[src/rtl/rv_hazard_unit_pkg.sv]
// Shared definitions for the pipeline hazard controller.
//   - default widths and the default load write-back select code
//   - forward-select encodings (FWD_RF / FWD_IM / FWD_WB)
//   - wait FSM state encoding
//   - packed stage-control payload
package rv_hazard_unit_pkg;

  localparam int unsigned RF_ADD_SIZE_DEF = 5;
  localparam int unsigned WB_SRC_W_DEF    = 3;
  localparam int unsigned PERF_W_DEF      = 32;
  localparam int unsigned TIMEOUT_DEF     = 64;

  localparam logic [WB_SRC_W_DEF-1:0] WB_SRC_LOAD_DEF = 3'd1;

  // Operand source selects driven towards the IE operand muxes
  localparam int unsigned FWD_W = 2;
  localparam logic [FWD_W-1:0] FWD_RF = 2'b00;
  localparam logic [FWD_W-1:0] FWD_IM = 2'b10;
  localparam logic [FWD_W-1:0] FWD_WB = 2'b01;

  typedef enum logic {
    HZ_IDLE = 1'b0,
    HZ_WAIT = 1'b1
  } hz_state_e;

  // Per-stage stall/flush controls
  typedef struct packed {
    logic if_stall;
    logic id_stall;
    logic id_flush;
    logic ie_stall;
    logic ie_flush;
    logic im_stall;
    logic iwb_flush;
  } hz_ctrl_t;

endpackage

[src/rtl/rv_hazard_unit_if.sv]
// Bundle between the datapath and the hazard controller.
// Signal directions are named from the hazard controller's view:
//   i_* : pipeline register fields and memory handshake observed by the unit
//   o_* : stall / flush / forward selects, watchdog flag, perf counters
// modport master : datapath side (drives i_*, receives o_*)
// modport slave  : hazard controller side
interface rv_hazard_unit_if #(
  parameter int unsigned RF_ADD_SIZE = 5,
  parameter int unsigned WB_SRC_W    = 3,
  parameter int unsigned PERF_W      = 32
);

  logic [RF_ADD_SIZE-1:0] i_id_src_0;
  logic [RF_ADD_SIZE-1:0] i_id_src_1;
  logic [RF_ADD_SIZE-1:0] i_ie_src_0;
  logic [RF_ADD_SIZE-1:0] i_ie_src_1;
  logic [RF_ADD_SIZE-1:0] i_ie_dst;
  logic                   i_ie_we;
  logic [WB_SRC_W-1:0]    i_ie_wb_src;
  logic                   i_ie_nxt_pc_src;
  logic [RF_ADD_SIZE-1:0] i_im_dst;
  logic                   i_im_we;
  logic                   i_im_mem_req;
  logic                   i_dmem_ready;
  logic [RF_ADD_SIZE-1:0] i_iwb_dst;
  logic                   i_iwb_we;

  logic                   o_if_stall;
  logic                   o_id_stall;
  logic                   o_id_flush;
  logic                   o_ie_stall;
  logic                   o_ie_flush;
  logic                   o_im_stall;
  logic                   o_iwb_flush;
  logic [1:0]             o_ie_forward_0;
  logic [1:0]             o_ie_forward_1;
  logic                   o_mem_timeout;
  logic [PERF_W-1:0]      o_stall_cycles;
  logic [PERF_W-1:0]      o_flush_count;

  modport master (
    output i_id_src_0, i_id_src_1, i_ie_src_0, i_ie_src_1, i_ie_dst, i_ie_we,
           i_ie_wb_src, i_ie_nxt_pc_src, i_im_dst, i_im_we, i_im_mem_req,
           i_dmem_ready, i_iwb_dst, i_iwb_we,
    input  o_if_stall, o_id_stall, o_id_flush, o_ie_stall, o_ie_flush,
           o_im_stall, o_iwb_flush, o_ie_forward_0, o_ie_forward_1,
           o_mem_timeout, o_stall_cycles, o_flush_count
  );

  modport slave (
    input  i_id_src_0, i_id_src_1, i_ie_src_0, i_ie_src_1, i_ie_dst, i_ie_we,
           i_ie_wb_src, i_ie_nxt_pc_src, i_im_dst, i_im_we, i_im_mem_req,
           i_dmem_ready, i_iwb_dst, i_iwb_we,
    output o_if_stall, o_id_stall, o_id_flush, o_ie_stall, o_ie_flush,
           o_im_stall, o_iwb_flush, o_ie_forward_0, o_ie_forward_1,
           o_mem_timeout, o_stall_cycles, o_flush_count
  );

endinterface

[src/rtl/rv_hazard_unit_sat_counter.sv]
// Saturating up-counter: +1 per cycle with i_inc high, sticks at all-ones.
// Ports: i_clk, i_rstn (async active-low), i_inc, o_count[W].
module sat_counter #(
  parameter int unsigned W = 32
) (
  input  logic         i_clk,
  input  logic         i_rstn,
  input  logic         i_inc,
  output logic [W-1:0] o_count
);

  logic [W-1:0] r_count;

  // Count register; holds once every bit is set
  always_ff @(posedge i_clk or negedge i_rstn) begin
    if (!i_rstn) begin
      r_count <= '0;
    end else if (i_inc && (r_count != '1)) begin
      r_count <= r_count + W'(1);
    end
  end

  assign o_count = r_count;

endmodule

[src/rtl/rv_hazard_unit.sv]
// Hazard controller for the 5-stage core: operand forwarding, load-use
// bubble, branch flush and data-memory wait freeze, plus a bounded-wait
// watchdog and saturating perf counters.
// Ports:
//   i_clk, i_rstn : clock, asynchronous active-low reset
//   hz_if (slave) : pipeline fields / dmem handshake in, stage controls,
//                   forward selects, o_mem_timeout and perf counters out
// Stage controls and forward selects are combinational from the current
// inputs; only the wait FSM, watchdog and counters are registered.
module rv_hazard_unit
  import rv_hazard_unit_pkg::*;
#(
  parameter int unsigned          RF_ADD_SIZE = RF_ADD_SIZE_DEF,
  parameter int unsigned          WB_SRC_W    = WB_SRC_W_DEF,
  parameter logic [WB_SRC_W-1:0]  WB_SRC_LOAD = WB_SRC_W'(WB_SRC_LOAD_DEF),
  parameter int unsigned          TIMEOUT     = TIMEOUT_DEF,
  parameter int unsigned          PERF_W      = PERF_W_DEF
) (
  input logic             i_clk,
  input logic             i_rstn,
  rv_hazard_unit_if.slave hz_if
);

  localparam int unsigned CNT_W   = (TIMEOUT > 2) ? $clog2(TIMEOUT) : 1;
  localparam logic [CNT_W-1:0] CNT_MAX = CNT_W'(TIMEOUT - 1);

  hz_state_e        r_state;
  hz_state_e        w_state_nxt;
  hz_ctrl_t         w_ctrl;
  hz_ctrl_t         w_ctrl_gated;
  logic [CNT_W-1:0] r_wait_cnt;
  logic             r_timeout;
  logic             w_mw;
  logic             w_br;
  logic             w_lu;
  logic [1:0]       w_fwd_0;
  logic [1:0]       w_fwd_1;

  // IM has priority over WB; x0 is never a forwarding source
  function automatic logic [1:0] fwd_sel(
    input logic [RF_ADD_SIZE-1:0] src,
    input logic [RF_ADD_SIZE-1:0] im_dst,
    input logic                   im_we,
    input logic [RF_ADD_SIZE-1:0] wb_dst,
    input logic                   wb_we
  );
    logic [1:0] sel;
    sel = FWD_RF;
    if (im_we && (im_dst != '0) && (im_dst == src)) begin
      sel = FWD_IM;
    end else if (wb_we && (wb_dst != '0) && (wb_dst == src)) begin
      sel = FWD_WB;
    end
    return sel;
  endfunction

  assign w_fwd_0 = fwd_sel(hz_if.i_ie_src_0, hz_if.i_im_dst, hz_if.i_im_we,
                           hz_if.i_iwb_dst, hz_if.i_iwb_we);
  assign w_fwd_1 = fwd_sel(hz_if.i_ie_src_1, hz_if.i_im_dst, hz_if.i_im_we,
                           hz_if.i_iwb_dst, hz_if.i_iwb_we);

  // Hazard conditions
  assign w_mw = hz_if.i_im_mem_req && !hz_if.i_dmem_ready;
  assign w_br = hz_if.i_ie_nxt_pc_src && !w_mw;
  assign w_lu = hz_if.i_ie_we && (hz_if.i_ie_wb_src == WB_SRC_LOAD) &&
                (hz_if.i_ie_dst != '0) &&
                ((hz_if.i_ie_dst == hz_if.i_id_src_0) ||
                 (hz_if.i_ie_dst == hz_if.i_id_src_1));

  // Wait FSM state register
  always_ff @(posedge i_clk or negedge i_rstn) begin
    if (!i_rstn) begin
      r_state <= HZ_IDLE;
    end else begin
      r_state <= w_state_nxt;
    end
  end

  // Next state and stage controls; MW > BR > LU. A held LU or branch
  // re-asserts naturally once the memory wait drops.
  always_comb begin
    w_state_nxt = r_state;
    w_ctrl      = '0;

    case (r_state)
      HZ_IDLE: if (w_mw) w_state_nxt = HZ_WAIT;
      HZ_WAIT: if (hz_if.i_dmem_ready || !hz_if.i_im_mem_req) w_state_nxt = HZ_IDLE;
      default: w_state_nxt = HZ_IDLE;
    endcase

    if (w_mw) begin
      w_ctrl.if_stall  = 1'b1;
      w_ctrl.id_stall  = 1'b1;
      w_ctrl.ie_stall  = 1'b1;
      w_ctrl.im_stall  = 1'b1;
      w_ctrl.iwb_flush = 1'b1;
    end else if (w_br) begin
      // ID instruction is discarded, so no load-use stall is needed
      w_ctrl.id_flush  = 1'b1;
      w_ctrl.ie_flush  = 1'b1;
    end else if (w_lu) begin
      w_ctrl.if_stall  = 1'b1;
      w_ctrl.id_stall  = 1'b1;
      w_ctrl.ie_flush  = 1'b1;
    end
  end

  // Wait counter: zero in IDLE, counts cycles spent in WAIT, saturates
  always_ff @(posedge i_clk or negedge i_rstn) begin
    if (!i_rstn) begin
      r_wait_cnt <= '0;
    end else if (w_state_nxt == HZ_IDLE) begin
      r_wait_cnt <= '0;
    end else if ((r_state == HZ_WAIT) && (r_wait_cnt != CNT_MAX)) begin
      r_wait_cnt <= r_wait_cnt + CNT_W'(1);
    end
  end

  // Sticky watchdog flag; the pipe keeps waiting after it sets
  always_ff @(posedge i_clk or negedge i_rstn) begin
    if (!i_rstn) begin
      r_timeout <= 1'b0;
    end else if ((r_state == HZ_WAIT) && (r_wait_cnt == CNT_MAX)) begin
      r_timeout <= 1'b1;
    end
  end

  // Controls are held low while reset is asserted
  assign w_ctrl_gated = i_rstn ? w_ctrl : '0;

  assign hz_if.o_if_stall     = w_ctrl_gated.if_stall;
  assign hz_if.o_id_stall     = w_ctrl_gated.id_stall;
  assign hz_if.o_id_flush     = w_ctrl_gated.id_flush;
  assign hz_if.o_ie_stall     = w_ctrl_gated.ie_stall;
  assign hz_if.o_ie_flush     = w_ctrl_gated.ie_flush;
  assign hz_if.o_im_stall     = w_ctrl_gated.im_stall;
  assign hz_if.o_iwb_flush    = w_ctrl_gated.iwb_flush;
  assign hz_if.o_ie_forward_0 = i_rstn ? w_fwd_0 : FWD_RF;
  assign hz_if.o_ie_forward_1 = i_rstn ? w_fwd_1 : FWD_RF;
  assign hz_if.o_mem_timeout  = r_timeout;

  sat_counter #(.W(PERF_W)) u_stall_cnt (
    .i_clk   (i_clk),
    .i_rstn  (i_rstn),
    .i_inc   (w_ctrl_gated.if_stall),
    .o_count (hz_if.o_stall_cycles)
  );

  sat_counter #(.W(PERF_W)) u_flush_cnt (
    .i_clk   (i_clk),
    .i_rstn  (i_rstn),
    .i_inc   (w_ctrl_gated.ie_flush),
    .o_count (hz_if.o_flush_count)
  );

endmodule

[src/flat_wrapper.sv]
// flat-port wrapper written by rule: the top's interface ports become plain ports
module rv_hazard_unit_flat import rv_hazard_unit_pkg::*;
#(
  parameter int unsigned          RF_ADD_SIZE = RF_ADD_SIZE_DEF,
  parameter int unsigned          WB_SRC_W    = WB_SRC_W_DEF,
  parameter logic [WB_SRC_W-1:0]  WB_SRC_LOAD = WB_SRC_W'(WB_SRC_LOAD_DEF),
  parameter int unsigned          TIMEOUT     = TIMEOUT_DEF,
  parameter int unsigned          PERF_W      = PERF_W_DEF
)
  (i_clk, i_rstn, hz_if_i_id_src_0, hz_if_i_id_src_1, hz_if_i_ie_src_0, hz_if_i_ie_src_1, hz_if_i_ie_dst, hz_if_i_ie_we, hz_if_i_ie_wb_src, hz_if_i_ie_nxt_pc_src, hz_if_i_im_dst, hz_if_i_im_we, hz_if_i_im_mem_req, hz_if_i_dmem_ready, hz_if_i_iwb_dst, hz_if_i_iwb_we, hz_if_o_if_stall, hz_if_o_id_stall, hz_if_o_id_flush, hz_if_o_ie_stall, hz_if_o_ie_flush, hz_if_o_im_stall, hz_if_o_iwb_flush, hz_if_o_ie_forward_0, hz_if_o_ie_forward_1, hz_if_o_mem_timeout, hz_if_o_stall_cycles, hz_if_o_flush_count);
  rv_hazard_unit_if #(.RF_ADD_SIZE(RF_ADD_SIZE), .WB_SRC_W(WB_SRC_W), .PERF_W(PERF_W)) hz_if_i ();
  input logic i_clk;
  input logic i_rstn;
  input wire logic [$bits(hz_if_i.i_id_src_0)-1:0] hz_if_i_id_src_0;
  input wire logic [$bits(hz_if_i.i_id_src_1)-1:0] hz_if_i_id_src_1;
  input wire logic [$bits(hz_if_i.i_ie_src_0)-1:0] hz_if_i_ie_src_0;
  input wire logic [$bits(hz_if_i.i_ie_src_1)-1:0] hz_if_i_ie_src_1;
  input wire logic [$bits(hz_if_i.i_ie_dst)-1:0] hz_if_i_ie_dst;
  input wire logic [$bits(hz_if_i.i_ie_we)-1:0] hz_if_i_ie_we;
  input wire logic [$bits(hz_if_i.i_ie_wb_src)-1:0] hz_if_i_ie_wb_src;
  input wire logic [$bits(hz_if_i.i_ie_nxt_pc_src)-1:0] hz_if_i_ie_nxt_pc_src;
  input wire logic [$bits(hz_if_i.i_im_dst)-1:0] hz_if_i_im_dst;
  input wire logic [$bits(hz_if_i.i_im_we)-1:0] hz_if_i_im_we;
  input wire logic [$bits(hz_if_i.i_im_mem_req)-1:0] hz_if_i_im_mem_req;
  input wire logic [$bits(hz_if_i.i_dmem_ready)-1:0] hz_if_i_dmem_ready;
  input wire logic [$bits(hz_if_i.i_iwb_dst)-1:0] hz_if_i_iwb_dst;
  input wire logic [$bits(hz_if_i.i_iwb_we)-1:0] hz_if_i_iwb_we;
  output wire logic [$bits(hz_if_i.o_if_stall)-1:0] hz_if_o_if_stall;
  output wire logic [$bits(hz_if_i.o_id_stall)-1:0] hz_if_o_id_stall;
  output wire logic [$bits(hz_if_i.o_id_flush)-1:0] hz_if_o_id_flush;
  output wire logic [$bits(hz_if_i.o_ie_stall)-1:0] hz_if_o_ie_stall;
  output wire logic [$bits(hz_if_i.o_ie_flush)-1:0] hz_if_o_ie_flush;
  output wire logic [$bits(hz_if_i.o_im_stall)-1:0] hz_if_o_im_stall;
  output wire logic [$bits(hz_if_i.o_iwb_flush)-1:0] hz_if_o_iwb_flush;
  output wire logic [$bits(hz_if_i.o_ie_forward_0)-1:0] hz_if_o_ie_forward_0;
  output wire logic [$bits(hz_if_i.o_ie_forward_1)-1:0] hz_if_o_ie_forward_1;
  output wire logic [$bits(hz_if_i.o_mem_timeout)-1:0] hz_if_o_mem_timeout;
  output wire logic [$bits(hz_if_i.o_stall_cycles)-1:0] hz_if_o_stall_cycles;
  output wire logic [$bits(hz_if_i.o_flush_count)-1:0] hz_if_o_flush_count;
  assign hz_if_i.i_id_src_0 = hz_if_i_id_src_0;
  assign hz_if_i.i_id_src_1 = hz_if_i_id_src_1;
  assign hz_if_i.i_ie_src_0 = hz_if_i_ie_src_0;
  assign hz_if_i.i_ie_src_1 = hz_if_i_ie_src_1;
  assign hz_if_i.i_ie_dst = hz_if_i_ie_dst;
  assign hz_if_i.i_ie_we = hz_if_i_ie_we;
  assign hz_if_i.i_ie_wb_src = hz_if_i_ie_wb_src;
  assign hz_if_i.i_ie_nxt_pc_src = hz_if_i_ie_nxt_pc_src;
  assign hz_if_i.i_im_dst = hz_if_i_im_dst;
  assign hz_if_i.i_im_we = hz_if_i_im_we;
  assign hz_if_i.i_im_mem_req = hz_if_i_im_mem_req;
  assign hz_if_i.i_dmem_ready = hz_if_i_dmem_ready;
  assign hz_if_i.i_iwb_dst = hz_if_i_iwb_dst;
  assign hz_if_i.i_iwb_we = hz_if_i_iwb_we;
  assign hz_if_o_if_stall = hz_if_i.o_if_stall;
  assign hz_if_o_id_stall = hz_if_i.o_id_stall;
  assign hz_if_o_id_flush = hz_if_i.o_id_flush;
  assign hz_if_o_ie_stall = hz_if_i.o_ie_stall;
  assign hz_if_o_ie_flush = hz_if_i.o_ie_flush;
  assign hz_if_o_im_stall = hz_if_i.o_im_stall;
  assign hz_if_o_iwb_flush = hz_if_i.o_iwb_flush;
  assign hz_if_o_ie_forward_0 = hz_if_i.o_ie_forward_0;
  assign hz_if_o_ie_forward_1 = hz_if_i.o_ie_forward_1;
  assign hz_if_o_mem_timeout = hz_if_i.o_mem_timeout;
  assign hz_if_o_stall_cycles = hz_if_i.o_stall_cycles;
  assign hz_if_o_flush_count = hz_if_i.o_flush_count;
  rv_hazard_unit #(.RF_ADD_SIZE(RF_ADD_SIZE), .WB_SRC_W(WB_SRC_W), .WB_SRC_LOAD(WB_SRC_LOAD), .TIMEOUT(TIMEOUT), .PERF_W(PERF_W)) u_core (.i_clk(i_clk), .i_rstn(i_rstn), .hz_if(hz_if_i));
endmodule
[config.mk]
export PLATFORM = asap7
export DESIGN_NAME = rv_hazard_unit_flat
export DESIGN_NICKNAME = d
export VERILOG_FILES = /design/src/rtl/rv_hazard_unit_pkg.sv /design/src/rtl/rv_hazard_unit_if.sv /design/src/rtl/rv_hazard_unit_sat_counter.sv /design/src/rtl/rv_hazard_unit.sv /design/src/flat_wrapper.sv
export SDC_FILE = /design/constraint.sdc
export NUM_CORES = 1
export LEC_CHECK = 0
export BUFFER_PORTS_ARGS = -buffer_cell BUFx2_ASAP7_75t_R
export CAP_MARGIN = 40
export CORE_MARGIN = 3
export CORE_UTILIZATION = 59
export CORNER = WC
export DETAILED_ROUTE_END_ITERATION = 10
export GPL_TIMING_DRIVEN = 0
export PLACE_DENSITY = 0.86
export SLEW_MARGIN = 30
export SYNTH_ARGS = -nofsm -noshare
export SYNTH_HDL_FRONTEND = slang
export SYNTH_SLANG_ARGS = --single-unit
[constraint.sdc]
# times in ps, capacitances in fF
create_clock -name i_clk -period 1480 [get_ports i_clk]
set_input_delay 296 -clock i_clk [delete_from_list [all_inputs] [get_ports i_clk]]
set_output_delay 296 -clock i_clk [all_outputs]
set_load 5 [all_outputs]
==> results.ini, run 1 <==
[run_status]
outcome = finished clean

[clock_network]
ctsHoldBuffers = 0
cts_setup_buffers = 0
tritoncts = built
clkSlewWorstSetupHoldPaths_ps = 57
cts_resized = 0
htree_levels = 3
clock-sinks = 72
clockBufferDepth = 2
clockRootBuffer = BUFx2
cts_buffers = 9
clock_latency_ps = 100

[sta]
hold_violations = 0
fmax_mhz = 1030
period_share_pct = 65.5
slew_viol_final = 0
grt_setup_unrepaired = false
tns_ps = 0
setup_viol = 0
layout_setup_ws_ps = 511
finalCriticalPeriod_ps = 969
tightestPinTransition_ps = 128
skew_ps = 9.68
relSlewSlack_pct = 60.0

[yosys]
ys_ff_latch = 72
yosysSeqAreaShare_pct = 43.2
avgSynthCellArea_um2 = 0.149
synth_most_common_cell = INVx1
yosys-top-cells-count = INVx1 (74), DFFASRHQNx1 (72), XNOR2x2 (65), OR3x1 (42), OR4x1 (40)
synth_flop_cell = DFFASRHQNx1
syn_inst = 424
async_flop_share_pct = 100
ys_types = 29
yosysWarnings = 1
yosysTopAreaCellShare_pct = 43.2
synth_largest_area_cell = DFFASRHQNx1
synthesis.area_um2 = 63.1
ys_top_cells_by_area = DFFASRHQNx1 (43%), XNOR2x2 (17%), OR4x1 (6.5%)

[die]
pin_count = 122
num_rows = 37
initial_utilization_pct = 61.3
die_x_um = 16.3
die_h_um = 16.3
core_area_um2 = 103
die_area_um2 = 267

[min_path]
min-delay-start = u_core.hz_if.o_mem_timeout$_DFFE_PN0P_
hold_path.class = register to register

[power_and_ir_drop]
power_w = 0.000104
p_per_area_nw_per_um2 = 1320
leakage_nw = 804
peakVddDrop_v = 0.000917

[final_layout]
antennaDiodeCount = 0
num-nets-final = 675
multiInputGateArea_um2 = 31.2
area_growth_pct = 25.6
num-fill-cells = 535
regArea_um2 = 27.3
post-route-cell-area_um2 = 79.3
drive_gt1_share_pct = 39.6
fin_util_pct = 76.9

[global_route]
grt_pass1_vias = 4562
use_m3_pct = 13.8
grt_pass1_wl_um = 2380
grt.busiest_layer = M3
grt_use_total_pct = 6.96
grt_use_m4_pct = 3.87
gr-total-overflow = 0
m2_usage_pct = 13.3
grt_max_degree = 38

[place]
place_area_um2 = 77.9
dp_slack_ps = 512
hpwl_um = 1280
gp_congestion = 0.541
io_buffers = 121

[setup_path]
crit_slowest_cell = OR5x1
path_class = primary input to output pin
crit_path_end_kind = output pin
critPathMaxStageDelay_ps = 76
path_cells = BUFx2 > XOR2x2 > OR5x1 > NAND2x1 > AOI21x1 > BUFx2 > INVx1 > BUFx2 > BUFx2
cp.arrival_ps = 673
path_max_fanout = 10
crit_path_frequent_cell = BUFx2
rr_startpoint = u_core.u_flush_cnt.o_count[1]$_DFFE_PN0P_
crit_required_ps = 1184
cp-startpoint = hz_if_i_ie_dst[4]
crit_path_start_kind = primary input

[routing]
wire_per_inst_um = 2.20
drtIter0Drc = 102
dr_wl_m4_um = 234
routed-wl-m3_um = 747
wl_um = 1560
ant_nets = 0
via_per_inst = 6.80
route.detailed.drc = 0
num_vias = 4816
drt-pass1-iter-count = 2
wl_m2_um = 456

[run]
drv_cap = 0

stage by stage:
stage	cells	hold slack [ps]
floorplan	495	78.5
global placement	690	82.3
detailed placement	692	82.9
CTS	708	81.0
global route	708	82.1
finish	708	80.5
state kept, by name (all words and copies together), names as in the netlist:
signal and cells:
u_core.u_stall_cnt.o_count 32, u_core.hz_if.o_mem_timeout 1, u_core.r_wait_cnt 6, u_core.r_state 1
u_core.u_flush_cnt.o_count 32
layer usage:
layer  vias to the layer above  share of wire (%)
M7                           -                  0
M6                           0                  0
M5                           0                7.7
M4                          83                 15
M3                         404                 48
M2                        2569                 29
M1                        1760                  -
area by class of cell:
class	instances	share of cell area, %
clock inverter	6	0.644
clock buffer	10	1.09
tie	72	3.97
tap	74	2.72
sequential	72	34.4
inverter	75	4.16
multi-input combinational	260	39.3
timing repair buffer	123	12.0
buffer	16	1.67
cells by family after synthesis:
kind of cell	count (synthesis)	share of synthesized area [%]
AO/OA/AOI/OAI	25	4.39
XOR/XNOR	82	21.0
buffers and inverters	91	7.32
flip-flops	72	43.2
other	1	0.0693
AND/OR/NAND/NOR	153	24.0
worst max-delay path, delay by kind of cell:
family          cells  cell delay, ps
xor+xnor            1              41
simple gates        2             111
buf+inv             5             195
compound gates      1              27
placed cells by master (no fill, tap or decap):
cell / instances
XNOR2x2: 65
INVx1: 74
BUFx3: 1
BUFx16f: 2
OA211x2: 2
TIEHIx1: 72
AND4x1: 8
OR3x1: 42
OR4x2: 1
BUFx5: 1
OA21x2: 6
INVx5: 2
XNOR2x1: 6
BUFx10: 1
INVx4: 1
NOR2x2: 1
BUFx6f: 2
XOR2x2: 11
OAI21x1: 8
AND2x2: 5
AND5x1: 3
NAND3x1: 1
NOR3x1: 4
AOI21x1: 7
AND3x1: 12
INVx3: 3
OR2x2: 4
INVx2: 1
BUFx2: 142
NOR2x1: 9
OR4x1: 40
NAND2x1: 5
OR5x1: 18
DFFASRHQNx1: 72
AO21x1: 2
final timing paths:
path                            cells past startpoint                                         end  slack [ps]
worst max-delay path                                9                            hz_if_o_if_stall         511
worst min-delay path                                1      u_core.hz_if.o_mem_timeout$_DFFE_PN0P_          80
worst max register to register                      7  u_core.u_flush_cnt.o_count[29]$_DFFE_PN0P_         878
worst min register to register                      1      u_core.hz_if.o_mem_timeout$_DFFE_PN0P_          80
max in group asynchronous                           2  u_core.u_flush_cnt.o_count[10]$_DFFE_PN0P_        1210
min in group asynchronous                           1   u_core.u_stall_cnt.o_count[7]$_DFFE_PN0P_         179
where the power goes:
group	leakage [nW]	switching, W	internal (W)	total [W]
Clock	20.9	0.0000171	0.00000877	0.0000259
Combinational	622	0.0000196	0.0000149	0.0000351
Sequential	161	0.00000466	0.0000385	0.0000433
Total	804	0.0000414	0.0000621	0.000104
(Power assumes the default switching activity.)
==> inputs of run 2 (changes only) <==
ABC_AREA = 1   (was not set)
CORE_UTILIZATION = 58   (was 59)
PLACE_DENSITY = 0.81   (was 0.86)
clock period = 940 ps   (was 1480 ps; I/O delays follow)
==> run 2 against run 1 <==
Compared with the run above: largest power group is now combinational cells; register-to-register slack lost 480 ps; first-iteration DRC count shrank 20%; combinational power grew 85%; synthesized area grew 39%; highest routed layer unchanged; die area grew 25%; critical path depth is the same; clock-buffer cell count grew 2; critical endpoint is now hz_if_o_ie_flush; global-route usage grew 0.33 points; largest cell class unchanged; synthesized cell count grew 67%; critical path type unchanged; clock skew shrank 2.9 ps; clock power grew 86%; non-clock buffer count is the same.
==> results.ini, run 2 <==
[routing]
ant_nets = 0  ; unchanged
wire_per_inst_um = 1.98  ; -10%
wl_um = 1990  ; +28%
drtIter0Drc = 82  ; -20%
num_vias = 6337  ; +32%
drt-pass1-iter-count = 4  ; +2
routed-wl-m3_um = 936  ; +25%
dr_wl_m4_um = 315  ; +35%
wl_m2_um = 690  ; +51%
route.detailed.drc = 0  ; unchanged
via_per_inst = 6.31  ; -7.2%

[sta]
skew_ps = 6.78  ; -2.90 ps
setup_viol = 0  ; unchanged
slew_viol_final = 0  ; unchanged
finalCriticalPeriod_ps = 817
period_share_pct = 86.9
whs_ps = 82.2  ; +1.69 ps
fmax_mhz = 1220
relSlewSlack_pct = 58.4  ; -1.6 points
tightestPinTransition_ps = 133  ; +5.15 ps
hold_violations = 0  ; unchanged
grt_setup_unrepaired = false

[yosys]
ys_types = 31  ; +6.9%
yosysSeqAreaShare_pct = 31.2  ; -12 points
synth_compound_area_share_pct = 13.8  ; +9.4 points
avgSynthCellArea_um2 = 0.124  ; -17%
synth-simple-area-share_pct = 40.3  ; +16 points
synthAdderAreaFrac_pct = 0  ; unchanged
synth_largest_area_cell = DFFASRHQNx1
synth_xor_area_share_pct = 6.60  ; -14 points
ys_top_cells_by_area = DFFASRHQNx1 (31%), NOR2x1 (16%), AOI21x1 (8.0%)
synth_comb_area_leader = simple AND/OR/NAND/NOR gates
synthesis.area_um2 = 87.5  ; +39%
yosysWarnings = 1  ; unchanged
synth_most_common_cell = NOR2x1
ys_ff_latch = 72  ; unchanged
yosysTopAreaCellShare_pct = 31.2  ; -12 points
async_flop_share_pct = 100  ; unchanged
yosys-top-cells-count = NOR2x1 (155), INVx1 (120), DFFASRHQNx1 (72), AOI21x1 (60), AND2x2 (59)
synth_flop_cell = DFFASRHQNx1
syn_inst = 708  ; +67%

[min_path]
hold_path.class = register to register

[clock_network]
ctsHoldBuffers = 0  ; unchanged
cts_resized = 0  ; unchanged
clock-sinks = 72  ; unchanged
cts_buffers = 9  ; unchanged
clockRootBuffer = BUFx4
clkSlewWorstSetupHoldPaths_ps = 34  ; -24 ps
clock_latency_ps = 93  ; -6 ps
cts_setup_buffers = 0  ; unchanged
htree_levels = 3  ; unchanged
tritoncts = built
clockBufferDepth = 2  ; unchanged

[global_route]
grt_use_total_pct = 7.28  ; +0.33 points
gr-total-overflow = 0  ; unchanged
grt_pass1_wl_um = 3180  ; +34%
grt_pass1_vias = 6228  ; +37%
grt_max_degree = 36  ; -5.3%

[power_and_ir_drop]
leakage_nw = 1120  ; +40%
p_sw_share_pct = 42.1  ; +2.5 points
p_comb_share_pct = 37.9  ; +4.2 points
p_per_area_nw_per_um2 = 1650  ; +25%
power_frac_clock_pct = 28.0  ; +3.2 points
pwr-share-seq_pct = 34.1  ; -7.4 points
p_int_w = 0.0000982  ; +58%
peakVddDrop_v = 0.000770  ; -16%
p_switching_w = 0.0000724  ; +75%

[setup_path]
crit_buf_inv = 7  ; +2
crit_required_ps = 752  ; -432 ps
critPathMaxStageDelay_ps = 79  ; +3 ps
critPathTopFamily = buffers and inverters
cp.arrival_ps = 629  ; -44 ps
crit_path_start_kind = primary input
path_class = primary input to output pin
path_max_fanout = 35  ; +25
crit_slowest_cell = BUFx2
crit_path_end_kind = output pin
path_cells = BUFx5 > BUFx12f > BUFx16f > INVx1 > NOR2x1 > INVx1 > AOI21x1 > BUFx2 > BUFx2

[die]
pin_count = 122  ; unchanged
die_area_um2 = 334  ; +25%
die_h_um = 18.3  ; +12%
initial_utilization_pct = 60.3  ; -0.93 points
num_rows = 44  ; +19%
die_x_um = 18.3  ; +12%
core_area_um2 = 145  ; +41%

[final_layout]
drive_gt1_share_pct = 30.1  ; -9.5 points
num-nets-final = 959  ; +42%
final_cell_count_no_fill = 1004  ; +42%
mostFrequentLayoutCells = NOR2x1 (155), BUFx2 (134), INVx1 (120)
area_growth_pct = 19.2
final_common_cell = NOR2x1
antennaDiodeCount = 0  ; unchanged

[run_status]
outcome = finished clean

[place]
gp_congestion = 0.552  ; +2.1%
io_buffers = 121  ; unchanged
dp_cells = 990  ; +43%
hpwl_um = 1690  ; +32%

[run]
drv_cap = 0  ; unchanged

[run 2: final timing paths]
| path | startpoint | end | slack [ps] | depth (start not counted) |
|---|---|---|---|---|
| setup / recovery | i_rstn | hz_if_o_ie_flush | 123 | 9 |
| max in group asynchronous | i_rstn | u_core.u_stall_cnt.o_count[5]$_DFFE_PN0P_ | 712 | 3 |
| setup reg to reg | u_core.u_flush_cnt.o_count[0]$_DFFE_PN0P_ | u_core.u_flush_cnt.o_count[8]$_DFFE_PN0P_ | 400 | 9 |
| hold reg to reg | u_core.u_stall_cnt.o_count[31]$_DFFE_PN0P_ | u_core.u_stall_cnt.o_count[31]$_DFFE_PN0P_ | 82 | 1 |
| min in group asynchronous | i_rstn | u_core.u_stall_cnt.o_count[31]$_DFFE_PN0P_ | 95 | 1 |
| hold / removal | u_core.u_stall_cnt.o_count[31]$_DFFE_PN0P_ | u_core.u_stall_cnt.o_count[31]$_DFFE_PN0P_ | 82 | 1 |
[run 2: cell type report]
cell class | count | area [um2]
Multi-Input combinational cell | 493 | 53.1
Tie cell | 72 | 3.15
Sequential cell | 72 | 27.3
Clock buffer | 12 | 1.47
Inverter | 126 | 5.61
Buffer | 16 | 1.37
Tap cell | 88 | 2.57
Fill cell | 773 | 40.8
Timing Repair Buffer | 123 | 9.45
Clock inverter | 2 | 0.160
[run 2: cell families after synthesis]
group                  after synthesis
XOR/XNOR                            36
other                                1
flip-flops                          72
buffers and inverters              142
AND/OR/NAND/NOR                    353
AO/OA/AOI/OAI                      104
[run 2: per-stage QoR]
stage	instance area [um2]	utilization [%]	worst slack [ps]	TNS, ps	total power (W)
after floorplan	90.6	-	253	0	0.000108
after global placement	102	70.3	-52.5	-126	0.000124
after detailed placement	103	70.8	128	0	0.000126
after CTS	104	71.9	127	0	0.000173
after global routing	104	71.9	99.5	0	0.000180
final	104	71.9	123	0	0.000172
[run 2: worst register-to-register path, stage delays in order, from the launching register on]
cell         delay, ps
DFFASRHQNx1        119
NOR2x2              49
NAND3x2             60
NOR2x1              45
NAND2x2             52
NOR2x2              63
BUFx12f             53
NOR3x1              27
AOI21x1             29
NOR2x2              17
[run 2: power by group through the flow]
stage / logic (W) / clock network (W) / registers, W
final: 0.0000650 / 0.0000481 / 0.0000586
after global routing: 0.0000687 / 0.0000519 / 0.0000591
after detailed placement: 0.0000656 / 0 / 0.0000600
after floorplan: 0.0000487 / 0 / 0.0000592
after global placement: 0.0000641 / 0 / 0.0000599
after CTS: 0.0000657 / 0.0000489 / 0.0000586
[run 2: routing by layer]
metal	part of all wire, %	track usage [%]	vias to the layer above
M1	-	-	2501
M2	35	14.6	3436
M3	47	14.0	338
M4	16	5.22	62
M5	2.4	1.80	0
M6	0	0	0
M7	0	0	-
==> inputs of run 3 (changes only) <==
ABC_AREA = not set   (was 1)
CORE_UTILIZATION = 55   (was 58)
==> run 3 against run 2 <==
Compared with the run above: flip-flop and latch count did not move; combinational power fell by 16%; sequential power is 17% higher; via count decreased by 26%; final area is 24% lower; cell count down 29%.
==> results.ini, run 3 (synthesized netlist as in run 1, its figures left out) <==
[place]
dp_slack_ps = 186  ; +57.9 ps
gp_congestion = 0.537  ; -2.7%
place_area_um2 = 77.9  ; -24%
hpwl_um = 1270  ; -25%
io_buffers = 121  ; unchanged

[global_route]
grt_use_total_pct = 6.51  ; -0.77 points
gr-total-overflow = 0  ; unchanged
grt_pass1_wl_um = 2370  ; -26%
grt_pass1_vias = 4426  ; -29%
grt_max_degree = 28  ; -22%

[setup_path]
cp.arrival_ps = 569  ; -60 ps
path_max_fanout = 27  ; -23%
crit_path_start_kind = primary input
path_cells = BUFx5 > BUFx16f > AND3x1 > BUFx2 > AOI21x1 > BUFx2 > INVx1 > BUFx2 > BUFx2
crit_path_end_kind = output pin
critPathMaxStageDelay_ps = 54  ; -25 ps
crit_path_frequent_cell = BUFx2
path_class = primary input to output pin
crit_required_ps = 752  ; about the same
crit_slowest_cell = BUFx2

[routing]
wire_per_inst_um = 2.17  ; +9.6%
via_per_inst = 6.64  ; +5.2%
ant_nets = 0  ; unchanged
drt-pass1-iter-count = 2  ; -2
route.detailed.drc = 0  ; unchanged
wl_um = 1540  ; -23%
drtIter0Drc = 116  ; +41%
num_vias = 4706  ; -26%

[power_and_ir_drop]
peakVddDrop_v = 0.00146  ; +90%
p_per_area_nw_per_um2 = 2150  ; +30%
leakage_nw = 812  ; -28%

[final_layout]
mostFrequentLayoutCells = BUFx2 (134), INVx1 (74), DFFASRHQNx1 (72), TIEHIx1 (72), XNOR2x2 (65)
drive_gt1_share_pct = 39.5  ; +9.4 points
antennaDiodeCount = 0  ; unchanged
num-nets-final = 675  ; -30%
area_growth_pct = 26.2
post-route-cell-area_um2 = 79.6  ; -24%
final_common_cell = BUFx2

[sta]
finalCriticalPeriod_ps = 757  ; -60.2 ps
tns_ps = 0  ; unchanged
slew_viol_final = 0  ; unchanged
grt_setup_unrepaired = false
relSlewSlack_pct = 61.2  ; +2.8 points
setup_viol = 0  ; unchanged
period_share_pct = 80.5  ; -6.4 points
skew_ps = 6.44  ; -0.340 ps
layout_setup_ws_ps = 183  ; +60.2 ps
fmax_mhz = 1320  ; +8.0%
tightestPinTransition_ps = 124  ; -9.05 ps
hold_violations = 0  ; unchanged

[die]
initial_utilization_pct = 57.8  ; -2.5 points
die_h_um = 16.7  ; -8.6%
num_rows = 38  ; -14%
die_x_um = 16.7  ; -8.6%
pin_count = 122  ; unchanged
core_area_um2 = 109  ; -25%
die_area_um2 = 279  ; -16%

[clock_network]
clkSlewWorstSetupHoldPaths_ps = 33  ; about the same
cts_resized = 0  ; unchanged
ctsHoldBuffers = 0  ; unchanged
clock_latency_ps = 90  ; -3 ps
clock-sinks = 72  ; unchanged
tritoncts = built
clockBufferDepth = 2  ; unchanged
htree_levels = 3  ; unchanged
cts_buffers = 9  ; unchanged
cts_setup_buffers = 0  ; unchanged
clockRootBuffer = BUFx4

[run]
drv_cap = 0  ; unchanged

[run_status]
outcome = finished clean

[min_path]
hold_path.class = register to register

[run 3: cell count changes in the layout (fill, tap and decap cells not counted), moves of 20 or more]
cell	change
AND2x2	-54
AOI21x1	-53
INVx1	-46
NAND2x1	-46
NAND3x1	-20
NOR2x1	-146
OAI21x1	-27
OR3x1	+38
OR4x1	+37
XNOR2x2	+54
[run 3: metrics by stage]
step	std cells	hold WS (ps)	total power [W]	utilization, %
floorplan	495	78.5	0.000107	-
global placement	692	86.7	0.000124	70.8
detailed placement	694	86.4	0.000125	71.4
CTS	709	86.3	0.000172	73.0
global route	709	91.7	0.000177	73.0
finish	709	86.4	0.000171	73.0
[run 3: layer usage]
metal  share of wire [%]  GRT usage [%]  vias to the layer above  wire [um]
M1                     -              -                     1760          -
M2                    31           12.0                     2540        478
M3                    46           12.4                      303        714
M4                    13           3.67                      103        200
M5                   9.5           4.02                        0        146
M6                     0              0                        0          0
M7                     0              0                        -          0
[run 3: layout make-up]
| type | instances | area (um2) |
|---|---|---|
| buffer | 16 | 1.33 |
| clock buffer | 13 | 1.55 |
| clock inverter | 2 | 0.146 |
| fill | 603 | 29.5 |
| inverter | 75 | 3.30 |
| multi-input combinational | 260 | 31.2 |
| sequential | 72 | 27.3 |
| tap | 76 | 2.22 |
| tie | 72 | 3.15 |
| timing repair buffer | 123 | 9.51 |
[run 3: power by group]
group | internal (W) | switching (W) | total (W)
combinational | 0.0000234 | 0.0000308 | 0.0000548
clock | 0.0000240 | 0.0000237 | 0.0000477
sequential | 0.0000608 | 0.00000732 | 0.0000683
[run 3: worst max-delay path: cells and delay by family]
family / cells / cell delay [ps]
AOI/OAI and AO/OA: 1 / 27
and+or+nand+nor: 1 / 33
buffers and inverters: 7 / 305
[run 3: worst paths after layout]
| kind | start | endpoint | slack [ps] | cells past startpoint |
|---|---|---|---|---|
| worst max register to register | u_core.u_flush_cnt.o_count[1]$_DFFE_PN0P_ | u_core.u_flush_cnt.o_count[29]$_DFFE_PN0P_ | 342 | 7 |
| worst max-delay path | i_rstn | hz_if_o_if_stall | 183 | 9 |
| worst min-delay path | u_core.hz_if.o_mem_timeout$_DFFE_PN0P_ | u_core.hz_if.o_mem_timeout$_DFFE_PN0P_ | 86 | 1 |
| max in group asynchronous | i_rstn | u_core.u_flush_cnt.o_count[18]$_DFFE_PN0P_ | 705 | 3 |
| min in group asynchronous | i_rstn | u_core.u_stall_cnt.o_count[28]$_DFFE_PN0P_ | 100 | 1 |
| worst min register to register | u_core.hz_if.o_mem_timeout$_DFFE_PN0P_ | u_core.hz_if.o_mem_timeout$_DFFE_PN0P_ | 86 | 1 |
